Note: the PDK is modified. The flow below ran on ASAP7 with modified .lib files, in which the cells' delays, pin capacitances and power were randomly rescaled. The results are therefore not those of the original ASAP7. The other PDK files (.lef, .gds, wire RC) are unchanged.

`src/rtl/pwm_compare_if.sv`:
```
// Duty-value handshake between a duty producer and pwm_compare.
// The producer holds duty_in/duty_valid until duty_ready is seen high at a clock edge.
interface pwm_compare_if #(
    parameter int N = 4
);
    logic [N-1:0] duty_in;
    logic         duty_valid;
    logic         duty_ready;

    modport master (output duty_in, output duty_valid, input duty_ready);
    modport slave  (input duty_in, input duty_valid, output duty_ready);
endinterface

```
`src/rtl/pwm_compare.sv`:
```
// PWM compare stage: registered pwm/period_end from a free-running counter, with
// shadowed duty updates committed only at count==MAX. Option: PWM_PERIOD_CNT_EN adds period_cnt.
module pwm_compare #(
    parameter int N = 4
) (
    input  logic         clk,
    input  logic         reset,
    input  logic [N-1:0] count,
    pwm_compare_if.slave duty,
    output logic         pwm,
    output logic         period_end,
    output logic [N-1:0] duty_active,
    output logic         duty_pending
`ifdef PWM_PERIOD_CNT_EN
    ,
    output logic [15:0]  period_cnt
`endif
);

    logic [N-1:0] shadow_q, shadow_d;
    logic [N-1:0] active_q, active_d;
    logic         pending_q, pending_d;
    logic         pwm_q, pwm_d;
    logic         pend_q, pend_d;
    logic         is_max;
    logic         accept;
    logic         commit;

    assign is_max = (count == {N{1'b1}});
    assign duty.duty_ready = !reset && !pending_q;
    assign accept = duty.duty_valid && duty.duty_ready;
    // pending_q is the pre-edge value, so a same-edge accept waits for the next MAX
    assign commit = is_max && pending_q;

    always_comb begin
        shadow_d  = shadow_q;
        active_d  = active_q;
        pending_d = pending_q;
        if (commit) begin
            active_d  = shadow_q;
            pending_d = 1'b0;
        end else if (accept) begin
            shadow_d  = duty.duty_in;
            pending_d = 1'b1;
        end
        pwm_d  = (count < active_q);
        pend_d = is_max;
    end

    always_ff @(posedge clk) begin
        if (reset) begin
            shadow_q  <= '0;
            active_q  <= '0;
            pending_q <= 1'b0;
            pwm_q     <= 1'b0;
            pend_q    <= 1'b0;
        end else begin
            shadow_q  <= shadow_d;
            active_q  <= active_d;
            pending_q <= pending_d;
            pwm_q     <= pwm_d;
            pend_q    <= pend_d;
        end
    end

    assign pwm          = pwm_q;
    assign period_end   = pend_q;
    assign duty_active  = active_q;
    assign duty_pending = pending_q;

`ifdef PWM_PERIOD_CNT_EN
    logic [15:0] pcnt_q, pcnt_d;

    assign pcnt_d = is_max ? pcnt_q + 16'd1 : pcnt_q;

    always_ff @(posedge clk) begin
        if (reset) begin
            pcnt_q <= '0;
        end else begin
            pcnt_q <= pcnt_d;
        end
    end

    assign period_cnt = pcnt_q;
`endif

endmodule
```
`src/flat_wrapper.sv`:
```
// flat-port wrapper written by rule: the top's interface ports become plain ports
module pwm_compare_flat 
#(
    parameter int N = 4
)
  (clk, reset, count, pwm, period_end, duty_active, duty_pending, duty_duty_in, duty_duty_valid, duty_duty_ready);
  pwm_compare_if #(.N(N)) duty_i ();
  input  logic clk;
  input  logic reset;
  input  logic [N-1:0] count;
  output logic pwm;
  output logic period_end;
  output logic [N-1:0] duty_active;
  output logic duty_pending;
  input wire logic [$bits(duty_i.duty_in)-1:0] duty_duty_in;
  input wire logic [$bits(duty_i.duty_valid)-1:0] duty_duty_valid;
  output wire logic [$bits(duty_i.duty_ready)-1:0] duty_duty_ready;
  assign duty_i.duty_in = duty_duty_in;
  assign duty_i.duty_valid = duty_duty_valid;
  assign duty_duty_ready = duty_i.duty_ready;
  pwm_compare #(.N(N)) u_core (.clk(clk), .reset(reset), .count(count), .duty(duty_i), .pwm(pwm), .period_end(period_end), .duty_active(duty_active), .duty_pending(duty_pending));
endmodule
```
`config.mk`:
```
export PLATFORM = asap7
export DESIGN_NAME = pwm_compare_flat
export DESIGN_NICKNAME = d
export VERILOG_FILES = /design/src/rtl/pwm_compare_if.sv /design/src/rtl/pwm_compare.sv /design/src/flat_wrapper.sv
export SDC_FILE = /design/constraint.sdc
export NUM_CORES = 1
export LEC_CHECK = 0
export ABC_AREA = 1
export BUFFER_PORTS_ARGS = -buffer_cell BUFx2_ASAP7_75t_R
export CELL_PAD_IN_SITES_DETAIL_PLACEMENT = 0
export CELL_PAD_IN_SITES_GLOBAL_PLACEMENT = 1
export CORE_MARGIN = 1.2
export CORE_UTILIZATION = 25
export CORNER = TC
export CTS_CLUSTER_SIZE = 20
export DETAILED_ROUTE_END_ITERATION = 16
export GPL_ROUTABILITY_DRIVEN = 0
export MAX_ROUTING_LAYER = M5
export PLACE_DENSITY_LB_ADDON = 0.3
export SLEW_MARGIN = 20
export SYNTH_ARGS = -nofsm -noshare
export SYNTH_HDL_FRONTEND = slang
export SYNTH_SLANG_ARGS = --single-unit
export TC_NLDM_LIB_FILES = /design/modified/asap7sc7p5t_AO_RVT_TT_nldm_211120.lib /design/modified/asap7sc7p5t_INVBUF_RVT_TT_nldm_220122.lib /design/modified/asap7sc7p5t_OA_RVT_TT_nldm_211120.lib /design/modified/asap7sc7p5t_SIMPLE_RVT_TT_nldm_211120.lib /design/modified/asap7sc7p5t_SEQ_RVT_TT_nldm_220123.lib
```
`constraint.sdc`:
```
# times in ps, capacitances in fF
create_clock -name clk -period 354 [get_ports clk]
set_input_delay 35.4 -clock clk [delete_from_list [all_inputs] [get_ports clk]]
set_output_delay 35.4 -clock clk [all_outputs]
set_load 1 [all_outputs]
```
`asap7_excerpts/config.mk`:
```
# From asap7/config.mk (excerpt)
# The design's config.mk overrides what is set with ?=.
export DONT_USE_CELLS          = *x1p*_ASAP7* *xp*_ASAP7*
export DONT_USE_CELLS          += SDF* ICG*
export PLACE_DENSITY ?= 0.60
export MIN_ROUTING_LAYER       ?= M2
export MIN_CLK_ROUTING_LAYER   ?= M4
export MAX_ROUTING_LAYER       ?= M7
```
`asap7_excerpts/tech.lef`:
```
# From asap7/lef/asap7_tech_1x_201209.lef (excerpt)
LAYER M1
  TYPE ROUTING ;
  DIRECTION VERTICAL ;
  PITCH 0.036 ;
  WIDTH 0.018 ;
END M1
LAYER M2
  TYPE ROUTING ;
  DIRECTION HORIZONTAL ;
  WIDTH 0.018 ;
  PITCH 0.045 0.036 ;
END M2
LAYER M3
  TYPE ROUTING ;
  DIRECTION VERTICAL ;
  PITCH 0.036 ;
  WIDTH 0.018 ;
END M3
LAYER M4
  TYPE ROUTING ;
  DIRECTION HORIZONTAL ;
  PITCH 0.048 ;
  WIDTH 0.024 ;
END M4
LAYER M5
  TYPE ROUTING ;
  DIRECTION VERTICAL ;
  PITCH 0.048 ;
  WIDTH 0.024 ;
END M5
LAYER M6
  TYPE ROUTING ;
  DIRECTION HORIZONTAL ;
  PITCH 0.064 ;
  WIDTH 0.032 ;
END M6
LAYER M7
  TYPE ROUTING ;
  DIRECTION VERTICAL ;
  PITCH 0.064 ;
  WIDTH 0.032 ;
  TYPE ROUTING ;
  DIRECTION VERTICAL ;
END M7
# From asap7/lef/asap7sc7p5t_28_R_1x_220121a.lef (excerpt)
SITE asap7sc7p5t
  CLASS CORE ;
  SIZE 0.054 BY 0.270 ;
END asap7sc7p5t
```
`asap7_excerpts/setRC.tcl`:
```
# From asap7/setRC.tcl (excerpt)
# Resistance in kohm and capacitance in fF, per um of wire. Final timing uses extracted values instead.
set_layer_rc -layer M2 -resistance 4.62311E-02 -capacitance 1.84542E-01
set_layer_rc -layer M3 -resistance 3.63251E-02 -capacitance 1.53955E-01
set_layer_rc -layer M4 -resistance 2.03083E-02 -capacitance 1.89434E-01
set_layer_rc -layer M5 -resistance 1.93005E-02 -capacitance 1.71593E-01
set_layer_rc -layer M6 -resistance 1.18619E-02 -capacitance 1.76146E-01
set_layer_rc -layer M7 -resistance 1.25311E-02 -capacitance 1.47030E-01
set_wire_rc -signal -resistance 3.23151E-02 -capacitance 1.73323E-01
set_wire_rc -clock -resistance 5.13971E-02 -capacitance 1.44549E-01
```
`asap7_excerpts/modified/cells.lib`:
```
/* modified .lib: these are not the original PDK's values */
/* Excerpt of the modified library that the flow read. It holds, for a selection of cell families,
   the type with the most instances after synthesis (run 1). Some cells of the worst setup path
   after layout (run 1) are included. Delay tables are given for some arcs of that path, cut to the
   rows and columns near its slews and loads. The other tables are samples, cut to their first index
   points. All files have the units and conditions of the first. Everything else is left out. */
/* /design/modified/asap7sc7p5t_INVBUF_RVT_TT_nldm_220122.lib (modified) */
library (asap7sc7p5t_INVBUF_RVT_TT_nldm_211120) {
  delay_model : table_lookup;
  capacitive_load_unit (1,ff);
  leakage_power_unit : "1pW";
  time_unit : "1ps";
  voltage_unit : "1V";
  input_threshold_pct_fall : 50;
  input_threshold_pct_rise : 50;
  nom_voltage : 0.7;
  output_threshold_pct_fall : 50;
  output_threshold_pct_rise : 50;
  slew_lower_threshold_pct_fall : 10;
  slew_lower_threshold_pct_rise : 10;
  slew_upper_threshold_pct_fall : 90;
  slew_upper_threshold_pct_rise : 90;
  lu_table_template (delay_template_7x7_x1) {
    variable_1 : input_net_transition;
    variable_2 : total_output_net_capacitance;
  }
  cell (BUFx2_ASAP7_75t_R) {
    area : 0.0729;
    pin (Y) {
      direction : output;
      function : "A";
      max_capacitance : 92.16;
      timing () {
        related_pin : "A";
        timing_sense : positive_unate;
        timing_type : combinational;
        cell_fall (delay_template_7x7_x1) {
          index_1 ("10, 20, 40");
          index_2 ("1.44, 2.88");
          values ( \
            "23.5805, 27.1729", \
            "27.8861, 31.3783", \
            "35.4174, 39.1033" \
          );
        }
      }
    }
    pin (A) {
      direction : input;
      capacitance : 0.774705;
      rise_capacitance : 0.774705;
      fall_capacitance : 0.774633;
    }
  }
  cell (INVx1_ASAP7_75t_R) {
    area : 0.04374;
    leakage_power () {
      value : 61.3906;
    }
    pin (Y) {
      direction : output;
      function : "!A";
      max_capacitance : 46.08;
    }
    pin (A) {
      direction : input;
      capacitance : 0.719116;
      rise_capacitance : 0.719116;
      fall_capacitance : 0.718791;
    }
  }
  cell (INVx4_ASAP7_75t_R) {
    area : 0.08748;
    pin (Y) {
      direction : output;
      function : "!A";
      max_capacitance : 184.32;
      timing () {
        related_pin : "A";
        timing_sense : negative_unate;
        timing_type : combinational;
        cell_rise (delay_template_7x7_x1) {
          index_1 ("10, 20, 40");
          index_2 ("2.88, 5.76, 11.52");
          values ( \
            "7.03204, 9.49418, 14.3208", \
            "9.35894, 12.5577, 17.6085", \
            "12.5698, 16.9735, 23.544" \
          );
        }
      }
    }
    pin (A) {
      direction : input;
      capacitance : 2.71028;
      rise_capacitance : 2.70988;
      fall_capacitance : 2.71028;
    }
  }
}
/* /design/modified/asap7sc7p5t_OA_RVT_TT_nldm_211120.lib (modified) */
library (asap7sc7p5t_OA_RVT_TT_nldm_211120) {
  lu_table_template (delay_template_7x7_x1) {
    variable_1 : input_net_transition;
    variable_2 : total_output_net_capacitance;
  }
  cell (OAI21x1_ASAP7_75t_R) {
    area : 0.11664;
    leakage_power () {
      value : 126.077;
    }
    pin (Y) {
      direction : output;
      function : "(!A1 * !A2) + (!B)";
      max_capacitance : 46.08;
      timing () {
        related_pin : "A1";
        timing_sense : negative_unate;
        timing_type : combinational;
        cell_rise (delay_template_7x7_x1) {
          index_1 ("5, 10, 20");
          index_2 ("0.72, 1.44, 2.88");
          values ( \
            "9.50507, 12.1269, 17.3302", \
            "10.9007, 13.5488, 18.785", \
            "13.7956, 16.5812, 21.8356" \
          );
        }
      }
    }
    pin (A1) {
      direction : input;
      capacitance : 1.26814;
      rise_capacitance : 1.26814;
      fall_capacitance : 1.25064;
    }
    pin (A2) {
      direction : input;
      capacitance : 1.08585;
      rise_capacitance : 1.08585;
      fall_capacitance : 1.08576;
    }
    pin (B) {
      direction : input;
      capacitance : 1.42579;
      rise_capacitance : 1.42335;
      fall_capacitance : 1.42579;
    }
  }
}
/* /design/modified/asap7sc7p5t_SIMPLE_RVT_TT_nldm_211120.lib (modified) */
library (asap7sc7p5t_SIMPLE_RVT_TT_nldm_211120) {
  lu_table_template (delay_template_7x7_x1) {
    variable_1 : input_net_transition;
    variable_2 : total_output_net_capacitance;
  }
  power_lut_template (power_template_7x7_x1) {
    variable_1 : input_transition_time;
    variable_2 : total_output_net_capacitance;
  }
  cell (AND2x2_ASAP7_75t_R) {
    area : 0.08748;
    leakage_power () {
      value : 124.322;
    }
    pin (Y) {
      direction : output;
      function : "(A * B)";
      max_capacitance : 92.16;
      timing () {
        related_pin : "A";
        timing_sense : positive_unate;
        timing_type : combinational;
        cell_rise (delay_template_7x7_x1) {
          index_1 ("5, 10");
          index_2 ("1.44, 2.88, 5.76");
          values ( \
            "14.1276, 16.7327, 21.2588", \
            "15.0082, 17.6054, 22.149" \
          );
        }
      }
    }
    pin (A) {
      direction : input;
      capacitance : 0.691156;
      rise_capacitance : 0.691156;
      fall_capacitance : 0.672247;
    }
    pin (B) {
      direction : input;
      capacitance : 0.75264;
      rise_capacitance : 0.752216;
      fall_capacitance : 0.75264;
    }
  }
  cell (NAND2x1_ASAP7_75t_R) {
    area : 0.08748;
    leakage_power () {
      value : 87.5861;
    }
    pin (Y) {
      direction : output;
      function : "(!A) + (!B)";
      max_capacitance : 46.08;
      timing () {
        related_pin : "A";
        timing_sense : negative_unate;
        timing_type : combinational;
        cell_rise (delay_template_7x7_x1) {
          index_1 ("5, 10");
          index_2 ("0.72, 1.44, 2.88");
          values ( \
            "6.33003, 8.13819, 11.6649", \
            "7.37642, 9.24394, 12.7589" \
          );
        }
      }
      internal_power () {
        related_pin : "B";
        rise_power (power_template_7x7_x1) {
          index_1 ("5, 10");
          index_2 ("0.72, 1.44");
          values ( \
            "0.205529, 0.213704", \
            "0.197443, 0.203849" \
          );
        }
      }
    }
    pin (A) {
      direction : input;
      capacitance : 1.0793;
      rise_capacitance : 1.0793;
      fall_capacitance : 1.03983;
    }
    pin (B) {
      direction : input;
      capacitance : 1.07946;
      rise_capacitance : 1.07784;
      fall_capacitance : 1.07946;
    }
  }
  cell (NOR2x1_ASAP7_75t_R) {
    area : 0.08748;
    leakage_power () {
      value : 65.6502;
    }
    pin (Y) {
      direction : output;
      function : "(!A * !B)";
      max_capacitance : 46.08;
      internal_power () {
        related_pin : "B";
        rise_power (power_template_7x7_x1) {
          index_1 ("5, 10, 20");
          index_2 ("0.72, 1.44");
          values ( \
            "0.371772, 0.379058", \
            "0.359985, 0.371197", \
            "0.351893, 0.357866" \
          );
        }
      }
    }
    pin (A) {
      direction : input;
      capacitance : 1.02139;
      rise_capacitance : 0.983018;
      fall_capacitance : 1.02139;
    }
    pin (B) {
      direction : input;
      capacitance : 1.03752;
      rise_capacitance : 1.03752;
      fall_capacitance : 1.035;
    }
  }
  cell (NOR2x2_ASAP7_75t_R) {
    area : 0.1458;
    pin (Y) {
      direction : output;
      function : "(!A * !B)";
      max_capacitance : 92.16;
      timing () {
        related_pin : "B";
        timing_sense : negative_unate;
        timing_type : combinational;
        cell_fall (delay_template_7x7_x1) {
          index_1 ("20, 40");
          index_2 ("2.88, 5.76");
          values ( \
            "10.7604, 14.412", \
            "14.2139, 18.9668" \
          );
        }
      }
    }
    pin (A) {
      direction : input;
      capacitance : 1.96941;
      rise_capacitance : 1.89989;
      fall_capacitance : 1.96941;
    }
    pin (B) {
      direction : input;
      capacitance : 2.09185;
      rise_capacitance : 2.09185;
      fall_capacitance : 2.08439;
    }
  }
  cell (OR3x1_ASAP7_75t_R) {
    area : 0.08748;
    leakage_power () {
      value : 65.1991;
    }
    pin (Y) {
      direction : output;
      function : "(A) + (B) + (C)";
      max_capacitance : 46.08;
      timing () {
        related_pin : "A";
        timing_sense : positive_unate;
        timing_type : combinational;
        cell_rise (delay_template_7x7_x1) {
          index_1 ("5, 10, 20");
          index_2 ("0.72, 1.44");
          values ( \
            "9.44634, 11.6191", \
            "10.6361, 12.8048", \
            "12.6773, 14.8513" \
          );
        }
      }
    }
    pin (A) {
      direction : input;
      capacitance : 0.692066;
      rise_capacitance : 0.692066;
      fall_capacitance : 0.689612;
    }
    pin (B) {
      direction : input;
      capacitance : 0.647083;
      rise_capacitance : 0.633839;
      fall_capacitance : 0.647083;
    }
    pin (C) {
      direction : input;
      capacitance : 0.647417;
      rise_capacitance : 0.632938;
      fall_capacitance : 0.647417;
    }
  }
  cell (XOR2x2_ASAP7_75t_R) {
    area : 0.16038;
    leakage_power () {
      value : 279.975;
    }
    pin (Y) {
      direction : output;
      function : "(A * !B) + (!A * B)";
      max_capacitance : 92.16;
      timing () {
        related_pin : "A";
        timing_sense : positive_unate;
        timing_type : combinational;
        when : "!B";
        cell_rise (delay_template_7x7_x1) {
          index_1 ("5, 10, 20");
          index_2 ("1.44, 2.88, 5.76");
          values ( \
            "17.47, 20.4328, 25.5106", \
            "18.3848, 21.3456, 26.4234", \
            "20.0812, 23.0282, 28.0882" \
          );
        }
      }
    }
    pin (A) {
      direction : input;
      capacitance : 1.28917;
      rise_capacitance : 1.17481;
      fall_capacitance : 1.28917;
    }
    pin (B) {
      direction : input;
      capacitance : 1.36084;
      rise_capacitance : 1.36084;
      fall_capacitance : 1.35007;
    }
  }
}
/* /design/modified/asap7sc7p5t_SEQ_RVT_TT_nldm_220123.lib (modified) */
library (asap7sc7p5t_SEQ_RVT_TT_nldm_220123) {
  lu_table_template (delay_template_7x7) {
    variable_1 : input_net_transition;
    variable_2 : total_output_net_capacitance;
  }
  power_lut_template (passive_power_template_7x1) {
    variable_1 : input_transition_time;
  }
  cell (DFFHQNx1_ASAP7_75t_R) {
    area : 0.2916;
    leakage_power () {
      value : 151.626;
    }
    pin (QN) {
      direction : output;
      function : "IQN";
      max_capacitance : 46.08;
      timing () {
        related_pin : "CLK";
        timing_sense : non_unate;
        timing_type : rising_edge;
        cell_fall (delay_template_7x7) {
          index_1 ("20, 40");
          index_2 ("1.44, 2.88, 5.76, 11.52");
          values ( \
            "39.504, 45.4076, 54.2327, 68.8826", \
            "43.5009, 49.4033, 58.2299, 72.8907" \
          );
        }
      }
    }
    pin (CLK) {
      direction : input;
      capacitance : 0.50322;
      rise_capacitance : 0.502935;
      fall_capacitance : 0.50322;
      internal_power () {
        when : "(!D * !QN)";
        fall_power (passive_power_template_7x1) {
          index_1 ("5, 10, 20");
          values ( \
            "0.608267, 0.604629, 0.598376" \
          );
        }
      }
    }
    pin (D) {
      direction : input;
      capacitance : 0.592351;
      rise_capacitance : 0.592351;
      fall_capacitance : 0.589048;
    }
    ff (IQN,IQNN) {
      clocked_on : "CLK";
      next_state : "!D";
    }
  }
}
```
Results with the modified .lib:
## Use of the excerpt's cells after synthesis (run 1)

Instances and area:

| cell type | number | area of all instances (um^2) |
|---|---|---|
| NOR2x1 | 18 | 1.575 |
| NAND2x1 | 16 | 1.400 |
| INVx1 | 13 | 0.569 |
| DFFHQNx1 | 11 | 3.208 |
| OAI21x1 | 6 | 0.700 |
| NOR2x2 | 2 | 0.292 |
| AND2x2 | 2 | 0.175 |
| XOR2x2 | 1 | 0.160 |
| INVx4 | 1 | 0.087 |
| OR3x1 | 1 | 0.087 |
| types not in the excerpt (4) | 7 | 1.006 |
| total | 78 | 9.258 |

## Cell delays on the worst setup path of the routed design (run 1)

Loads are pin plus wire capacitance. Wire resistance can move a delay away from a plain table lookup.

- Path kind: register to output
- Clock arrival at the launching flip-flop: 49.8 ps

Arc by arc:

| cell type | pins | edge in and out | wire delay to the input (ps) | input transition (ps) | fanout | load capacitance (fF) | cell delay (ps) |
|---|---|---|---|---|---|---|---|
| DFFHQNx1 | CLK -> QN | rise -> fall | 0.0 | 25.1 | 3 | 4.86 | 52.2 |
| INVx4 | A -> Y | fall -> rise | 0.5 | 35.8 | 6 | 9.05 | 19.2 |
| NOR2x2 | B -> Y | rise -> fall | 1.0 | 25.3 | 2 | 3.14 | 12.0 |
| BUFx2 | A -> Y | fall -> fall | 0.1 | 18.1 | 1 | 1.16 | 26.3 |

- Data arrival time: 161.2 ps
- Data required time: 318.6 ps
- Slack: 157.4 ps

Results with the modified .lib:
==> results of run 1 <==
critical path, stage by stage (launching register included):
cell	delay, ps
DFFHQNx1	52
INVx4	19
NOR2x2	12
BUFx2	26
power by group through the flow:
stage | combinational, W | sequential, W | clock, W
after floorplan | 0.0000128 | 0.0000452 | 0
after global routing | 0.0000202 | 0.0000438 | 0.0000289
final | 0.0000191 | 0.0000437 | 0.0000270
after global placement | 0.0000193 | 0.0000454 | 0
after detailed placement | 0.0000193 | 0.0000453 | 0
after CTS | 0.0000194 | 0.0000437 | 0.0000279
worst max path at each step:
stage          cells after the start  slack (ps)                 end
2_1_floorplan                      5         230  u_core.shadow_q[0]
3_3_place_gp                       3         202     duty_duty_ready
3_5_place_dp                       3         202     duty_duty_ready
4_1_cts                            3         155     duty_duty_ready
5_1_grt                            3         150     duty_duty_ready
6_report                           3         157     duty_duty_ready
cell families (layout without fill, tap and decap cells):
kind of cell           count (synthesis)  count (layout)  synth area share
AO/OA/AOI/OAI                          6               6            0.0756
flip-flops                            11              11             0.346
AND/OR/NAND/NOR                       45              45             0.483
XOR/XNOR                               1               1            0.0173
buffers and inverters                 15              37            0.0772
registers in the layout, indices dropped and copies added, names as in the netlist:
| signal | count |
|---|---|
| u_core.duty_pending | 1 |
| u_core.period_end | 1 |
| u_core.pwm | 1 |
| u_core.duty_active | 4 |
| u_core.shadow_q | 4 |
stage by stage:
stage                     hold WS [ps]  total power [W]
after floorplan                   40.8        0.0000580
after global placement            48.7        0.0000647
after detailed placement          48.4        0.0000646
after CTS                         5.00        0.0000910
after global routing              3.90        0.0000929
final                             6.12        0.0000897
cells in the mapped netlist:
cell,instances
DFFHQNx1,11
INVx4,1
OAI21x1,6
NOR2x1,18
NAND2x1,16
NOR3x1,1
OR3x1,1
NOR2x2,2
XOR2x2,1
AND2x2,2
INVx1,13
NAND3x1,4
NAND2x2,1
INVx2,1
routing by layer:
layer | vias up | routed length [um]
M1 | 274 | -
M2 | 294 | 67
M3 | 25 | 56
M4 | 8 | 13
M5 | 0 | 3
M6 | 0 | 0
M7 | - | 0
cells in the final DEF, fill, tap and decap left out:
cell type,count
NOR2x1,18
OAI21x1,6
OR3x1,1
DFFHQNx1,11
NAND3x1,4
AND2x2,2
NAND2x1,16
INVx2,1
BUFx2,21
NOR2x2,2
XOR2x2,1
NOR3x1,1
NAND2x2,1
INVx4,1
INVx1,14
cell type report:
class	instances	share of cell area
Clock inverter	1	0.00363
Sequential cell	11	0.266
Multi-Input combinational cell	52	0.443
Clock buffer	3	0.0181
Tap cell	42	0.102
Inverter	15	0.0593
Timing Repair Buffer	18	0.109
==> flow_summary.toml, run 1 <==
[power]
p_int_w = 0.0000641
switchingPower_w = 0.0000257
vdd_drop_max_uv = 1530
combPwrFrac = 0.213
p_clk_frac = 0.301
power_per_cell_area_mw_per_mm2 = 7440
seqPwrFrac = 0.486
leakagePower_nw = 8.25
swShare = 0.286

[cts]
cts_made_buffers = 3
cts_buffer_depth = 2
postCtsSetupBuffers = 0
clk_latency_ps = 50
clk_pin_slew_worst_paths_ps = 25
htreeDepth = 1
clock-sinks = 11
cts_resized = 0
tritoncts = "done"
ctsHoldBuffers = 0
cts-root-buf = "BUFx2"

[grt]
grt_max_degree = 10
grt_overflow = 0
grt_pass1_vias = 598
grt_pass1_wl_um = 235
grt.m4_usage = 0.0160
grt_busiest_layer = "M2"
grt_usage = 0.0347
use_m3 = 0.0424
groute.layer.m2.usage = 0.0614

[floorplan]
row_count = 21
io_pins = 19
die_h_um = 8.49
core_region_area_um2 = 34.0
die_w_um = 8.49
start_util = 0.272
dieArea_um2 = 72.0

[layout]
stdcell_count = 142
n_antenna_cell = 0
ff_latch_area_um2 = 3.21
fin_area_um2 = 12.1
syn_to_final_growth_pct = 30.2
fillers = 188
nets = 112
layout-drive-gt1-share = 0.290
multiInputGateArea_um2 = 5.34
fin_util = 0.355

[sta]
finalHoldViolations = 0
clock.fmax_ghz = 5.09
tightest_slew_ps = 51.6
drv_slew = 0
period_minus_slack_ps = 197
skew_ps = 2.96
max_slew_margin = 0.839
setup_ws_ps = 157
rsz0062_at_grt = "no"
final.setup.tns_ps = 0
finalCritPeriodShare = 0.555
setup_viol = 0

[worst_setup_path]
crit_start = "u_core.duty_pending"
cp.arrival_ps = 161
cp.required_ps = 319
cp-start-kind = "flop"
r2r_start = "u_core.duty_pending"
r2r-end = "u_core.shadow_q[1]"
crit_type = "flop to output port"
crit_path_end_kind = "output port"
rrSetupSlack_ps = 223
r2r_cells = 5
cp_max_fo = 6

[yosys]
synth_nets = 89
synth.area.top_cells = "DFFHQNx1, NOR2x1, NAND2x1"
synth_top_area_cell = "DFFHQNx1"
yosysWarnings = 1
synth-seq-cells = 11
synth_top_area_frac = 0.346
ys_seq_area_frac = 0.346
avgSynthCellArea_um2 = 0.119
syn_area_um2 = 9.26
ys_types = 14
synthCells = 78

[placement]
io_buffers = 18
dp_hpwl_um = 120
place_area_um2 = 11.8
dp.cells = 138
pre_cts_slack_ps = 202

[hold_path]
hp-start = "duty_duty_in[2]"
hold_depth = 3
holdPathEnd = "u_core.shadow_q[2]"
hp-class = "input port to flop"

[drt]
via_per_inst = 4.23
drc = 0
num_vias = 601
drt-initial-drc-count = 0
firstDrtPassIters = 1
wl_per_cell_um = 0.986
antenna_left = 0
routed_wirelength_um = 140

[flow_run]
maxCapViolCount = 0

[status]
outcome = "complete, no violations"
Note: power is estimated with default switching activity, not from simulation.
==> run 2, diff against run 1 <==
- clock period: 354 -> 180 ps (I/O delays scaled with it)
Results with the modified .lib:
==> run 2 against run 1 <==
Net effect:
- setup slack worse by 150 ps
- sequential cell count did not move
- non-clock buffer count increased by 11
- combinational power rose to 2.6 times the previous value
- sequential share of layout area down 1.8 points
- critical path type unchanged
- largest power group unchanged
- utilization is 2.6 points higher
- highest routed layer unchanged
- critical path depth unchanged
- via count increased by 1.8%
- power grew 110%
- first-iteration DRC count rose by 14
- cell area up 7.3%
==> flow_summary.toml, run 2 (synthesis gave the netlist of run 1 again) <==
[layout]
fillers = 179
nets = 123
n_antenna_cell = 0
syn_to_final_growth_pct = 39.7
layout-drive-gt1-share = 0.360
layout_common_cells = "BUFx2, NOR2x1, NAND2x1, INVx1, DFFHQNx1"
layout_commonest_cell = "BUFx2"

[sta]
rsz0062_at_grt = "no"
drv_slew = 0
skew_ps = 2.29
max_slew_margin = 0.838
setup_viol = 0
final.setup.tns_ps = 0
finalCritPeriodShare = 0.961
clock.fmax_ghz = 5.78
setup_ws_ps = 6.96
tightest_slew_ps = 51.8
finalHoldViolations = 0
period_minus_slack_ps = 173

[placement]
io_buffers = 18
pre_cts_slack_ps = 50.0
dp_hpwl_um = 126

[hold_path]
hold_depth = 6
hp-start = "count[0]"
holdPathEnd = "u_core.pwm"
hp-class = "input port to flop"

[worst_setup_path]
crit_path_end_kind = "output port"
cp_slowest_cell = "DFFHQNx1"
rrSetupSlack_ps = 32
crit_type = "flop to output port"
r2r_start = "u_core.duty_pending"
cp-start-kind = "flop"
crit_family = "flip-flops"
r2r-end = "u_core.shadow_q[0]"
r2r_cells = 6
cp_max_fo = 6
cp.required_ps = 162
cp.buffers_inverters = 2
path_cells = "INVx4 > NOR2x2 > BUFx3"
cp.arrival_ps = 155
slowest_delay_ps = 51

[cts]
tritoncts = "done"
cts-root-buf = "BUFx2"
cts_buffer_depth = 2
htreeDepth = 1
clk_latency_ps = 49
cts_made_buffers = 3
clock-sinks = 11
clk_pin_slew_worst_paths_ps = 26

[flow_run]
maxCapViolCount = 0

[floorplan]
die_h_um = 8.49
dieArea_um2 = 72.0
die_w_um = 8.49
start_util = 0.272
core_region_area_um2 = 34.0
io_pins = 19
row_count = 21

[grt]
grt_pass1_vias = 599
grt_pass1_wl_um = 245
grt_overflow = 0
grt_usage = 0.0366
grt_max_degree = 10

[power]
leakagePower_nw = 9.57
vdd_drop_max_uv = 3300
power_per_cell_area_mw_per_mm2 = 14500

[drt]
drt-initial-drc-count = 14
via_per_inst = 4.00
firstDrtPassIters = 2
wl_per_cell_um = 0.967
wl_m3_um = 65
dr_wl_m4_um = 11
routed_wirelength_um = 148
m2Wirelength_um = 69
antenna_left = 0
drc = 0
num_vias = 612

[status]
outcome = "complete, no violations"
[run 2: repair_timing]
item,4_1_cts,5_1_grt
endpoints found under the setup margin,0,1
hold buffers,7,0
resized for setup,0,1
hold endpoints to repair,5,0
setup buffers,0,4
[run 2: worst min-delay path: cells and delay by family]
family,cells,cell delay (ps)
buffers and inverters,1,18
and+or+nand+nor,5,29
[run 2: layer usage]
metal	track usage	up-vias	share of wire
M4	0.0130	6	0.074
M6	-	0	0
M1	-	296	-
M2	0.0673	291	0.47
M7	-	-	0
M3	0.0470	19	0.44
M5	0.0111	0	0.0068
[run 2: worst max-delay path by stage]
stage | to | slack (ps) | startpoint | depth (start not counted)
after floorplan | u_core.shadow_q[0] | 56 | u_core.duty_pending | 5
after global placement | u_core.shadow_q[3] | 49 | u_core.duty_pending | 5
after detailed placement | u_core.shadow_q[1] | 50 | u_core.duty_pending | 5
after CTS | duty_duty_ready | 0.09 | u_core.duty_pending | 3
after global routing | duty_duty_ready | 1 | u_core.duty_pending | 3
final | duty_duty_ready | 7 | u_core.duty_pending | 3
[run 2: layout make-up]
class | count | area (um^2) | share of cell area
multi-input combinational | 52 | 5.34 | 0.413
sequential | 11 | 3.21 | 0.248
timing repair buffer | 29 | 2.19 | 0.169
tap | 42 | 1.22 | 0.0947
inverter | 15 | 0.714 | 0.0552
clock buffer | 3 | 0.219 | 0.0169
clock inverter | 1 | 0.0437 | 0.00338
[run 2: power breakdown]
part / internal (W) / switching [W]
Clock: 0.0000268 / 0.0000263
Combinational: 0.0000263 / 0.0000225
Sequential: 0.0000818 / 0.00000401
[run 2: through the flow]
| stage | hold WS [ps] | cell area (um^2) | std cells | util | power, W |
|---|---|---|---|---|---|
| floorplan | 23.4 | 9.26 | 78 | - | 0.000114 |
| global placement | 44.1 | 11.8 | 138 | 0.347 | 0.000127 |
| detailed placement | 44.8 | 11.8 | 138 | 0.347 | 0.000127 |
| CTS | 2.28 | 12.6 | 149 | 0.370 | 0.000182 |
| global route | 2.32 | 12.9 | 153 | 0.381 | 0.000193 |
| finish | 2.51 | 12.9 | 153 | 0.381 | 0.000188 |
==> run 3, diff against run 2 <==
- RECOVER_POWER: default -> 25
- SKIP_CTS_REPAIR_TIMING: default -> 1
Results with the modified .lib:
==> run 3 against run 2 <==
Net effect:
- count of clock-buffer cells in the layout unchanged
- critical path depth unchanged
- clock skew increased by 0.051 ps
- sequential cell count unchanged
- via count increased by 0.16%
- first-iteration DRC count decreased by 57%
- largest cell class unchanged
- sequential power about the same
- maximum frequency increased by 1.9%
- hold slack improved by 0.15 ps
==> flow_summary.toml, run 3 (synthesis gave the netlist of run 1 again) <==
[layout]
syn_to_final_growth_pct = 37.3
nets = 121
layout_common_cells = "BUFx2, NOR2x1, NAND2x1, INVx1, DFFHQNx1"
fin_area_um2 = 12.7
stdcell_count = 151
layout-drive-gt1-share = 0.330
layout_commonest_cell = "BUFx2"
fin_util = 0.374
n_antenna_cell = 0

[worst_setup_path]
cp.required_ps = 162
r2r_start = "u_core.duty_pending"
cp.arrival_ps = 152
cp-endpoint = "duty_duty_ready"
cp_max_fo = 6
crit_type = "flop to output port"
rrSetupSlack_ps = 40
crit_path_end_kind = "output port"
r2r_cells = 5
r2r-end = "u_core.shadow_q[0]"
crit_start = "u_core.duty_pending"
cp-start-kind = "flop"

[cts]
clock-sinks = 11
cts-root-buf = "BUFx2"
clk_pin_slew_worst_paths_ps = 26
tritoncts = "done"
cts_buffer_depth = 2
cts_made_buffers = 3
htreeDepth = 1
clk_latency_ps = 49

[power]
p_int_w = 0.000133
swShare = 0.279
switchingPower_w = 0.0000518
power_per_cell_area_mw_per_mm2 = 14600
seqPwrFrac = 0.463
leakagePower_nw = 9.23
vdd_drop_max_uv = 3320
p_clk_frac = 0.286
combPwrFrac = 0.251

[drt]
antenna_left = 0
routed_wirelength_um = 147
firstDrtPassIters = 2
wl_per_cell_um = 0.974
drt-initial-drc-count = 6
num_vias = 613
drc = 0
via_per_inst = 4.06

[floorplan]
row_count = 21
dieArea_um2 = 72.0
start_util = 0.272
io_pins = 19
core_region_area_um2 = 34.0
die_w_um = 8.49
die_h_um = 8.49

[sta]
drv_slew = 0
tightest_slew_ps = 62.8
clock.fmax_ghz = 5.89
skew_ps = 2.34
setup_viol = 0
holdWs_ps = 2.65
period_minus_slack_ps = 170
rsz0062_at_grt = "no"
final.setup.tns_ps = 0
max_slew_margin = 0.804
finalHoldViolations = 0
finalCritPeriodShare = 0.943

[placement]
dp_hpwl_um = 126
place_area_um2 = 11.8
io_buffers = 18
dp.cells = 138

[grt]
grt_usage = 0.0362
grt_max_degree = 10
grt_pass1_wl_um = 241
grt_pass1_vias = 584
grt_overflow = 0

[hold_path]
hp-class = "input port to flop"

[flow_run]
maxCapViolCount = 0

[status]
outcome = "complete, no violations"
[run 3: cell count changes in the layout (fill, tap and decap cells not counted), sizes merged]
cell,previous run,this run
BUF,32,30
[run 3: routing by layer]
| layer | wire [um] | up-vias | track usage |
|---|---|---|---|
| M4 | 11 | 6 | 0.0130 |
| M3 | 64 | 19 | 0.0456 |
| M7 | 0 | - | - |
| M1 | - | 292 | - |
| M5 | 1 | 0 | 0.0111 |
| M2 | 69 | 296 | 0.0673 |
| M6 | 0 | 0 | - |
[run 3: cell type report]
| type | count | area, um^2 |
|---|---|---|
| flip-flops and latches | 11 | 3.21 |
| well taps | 42 | 1.22 |
| repair buffers | 27 | 2.04 |
| clock buffers | 3 | 0.219 |
| fillers | 178 | 21.3 |
| inverters | 15 | 0.700 |
| multi-input cells | 52 | 5.28 |
| clock inverters | 1 | 0.0437 |
[run 3: worst min-delay path by stage]
stage / cells past startpoint / end / startpoint
after floorplan: 2 / u_core.duty_pending / reset
after global placement: 3 / u_core.shadow_q[2] / duty_duty_in[2]
after detailed placement: 3 / u_core.shadow_q[0] / duty_duty_in[0]
after CTS: 3 / u_core.shadow_q[0] / duty_duty_in[0]
after global routing: 4 / u_core.pwm / count[3]
final: 6 / u_core.pwm / count[0]
[run 3: power groups by stage]
| stage | Clock [W] | Sequential [W] | Combinational, W |
|---|---|---|---|
| 6_report | 0.0000529 | 0.0000858 | 0.0000465 |
| 5_1_grt | 0.0000560 | 0.0000860 | 0.0000488 |
| 4_1_cts | 0.0000540 | 0.0000860 | 0.0000382 |
| 3_5_place_dp | 0 | 0.0000892 | 0.0000381 |
| 3_3_place_gp | 0 | 0.0000893 | 0.0000381 |
| 2_1_floorplan | 0 | 0.0000889 | 0.0000251 |
[run 3: per-stage QoR]
step           total power [W]  setup WS [ps]
2_1_floorplan         0.000114           56.5
3_3_place_gp          0.000127           48.7
3_5_place_dp          0.000127           50.0
4_1_cts               0.000178         0.0919
5_1_grt               0.000191           4.26
6_report              0.000185           10.2
[run 3: critical path: stages (launching register included)]
cell and delay [ps]:
DFFHQNx1 51, INVx4 17, NOR2x2 10, BUFx3 23
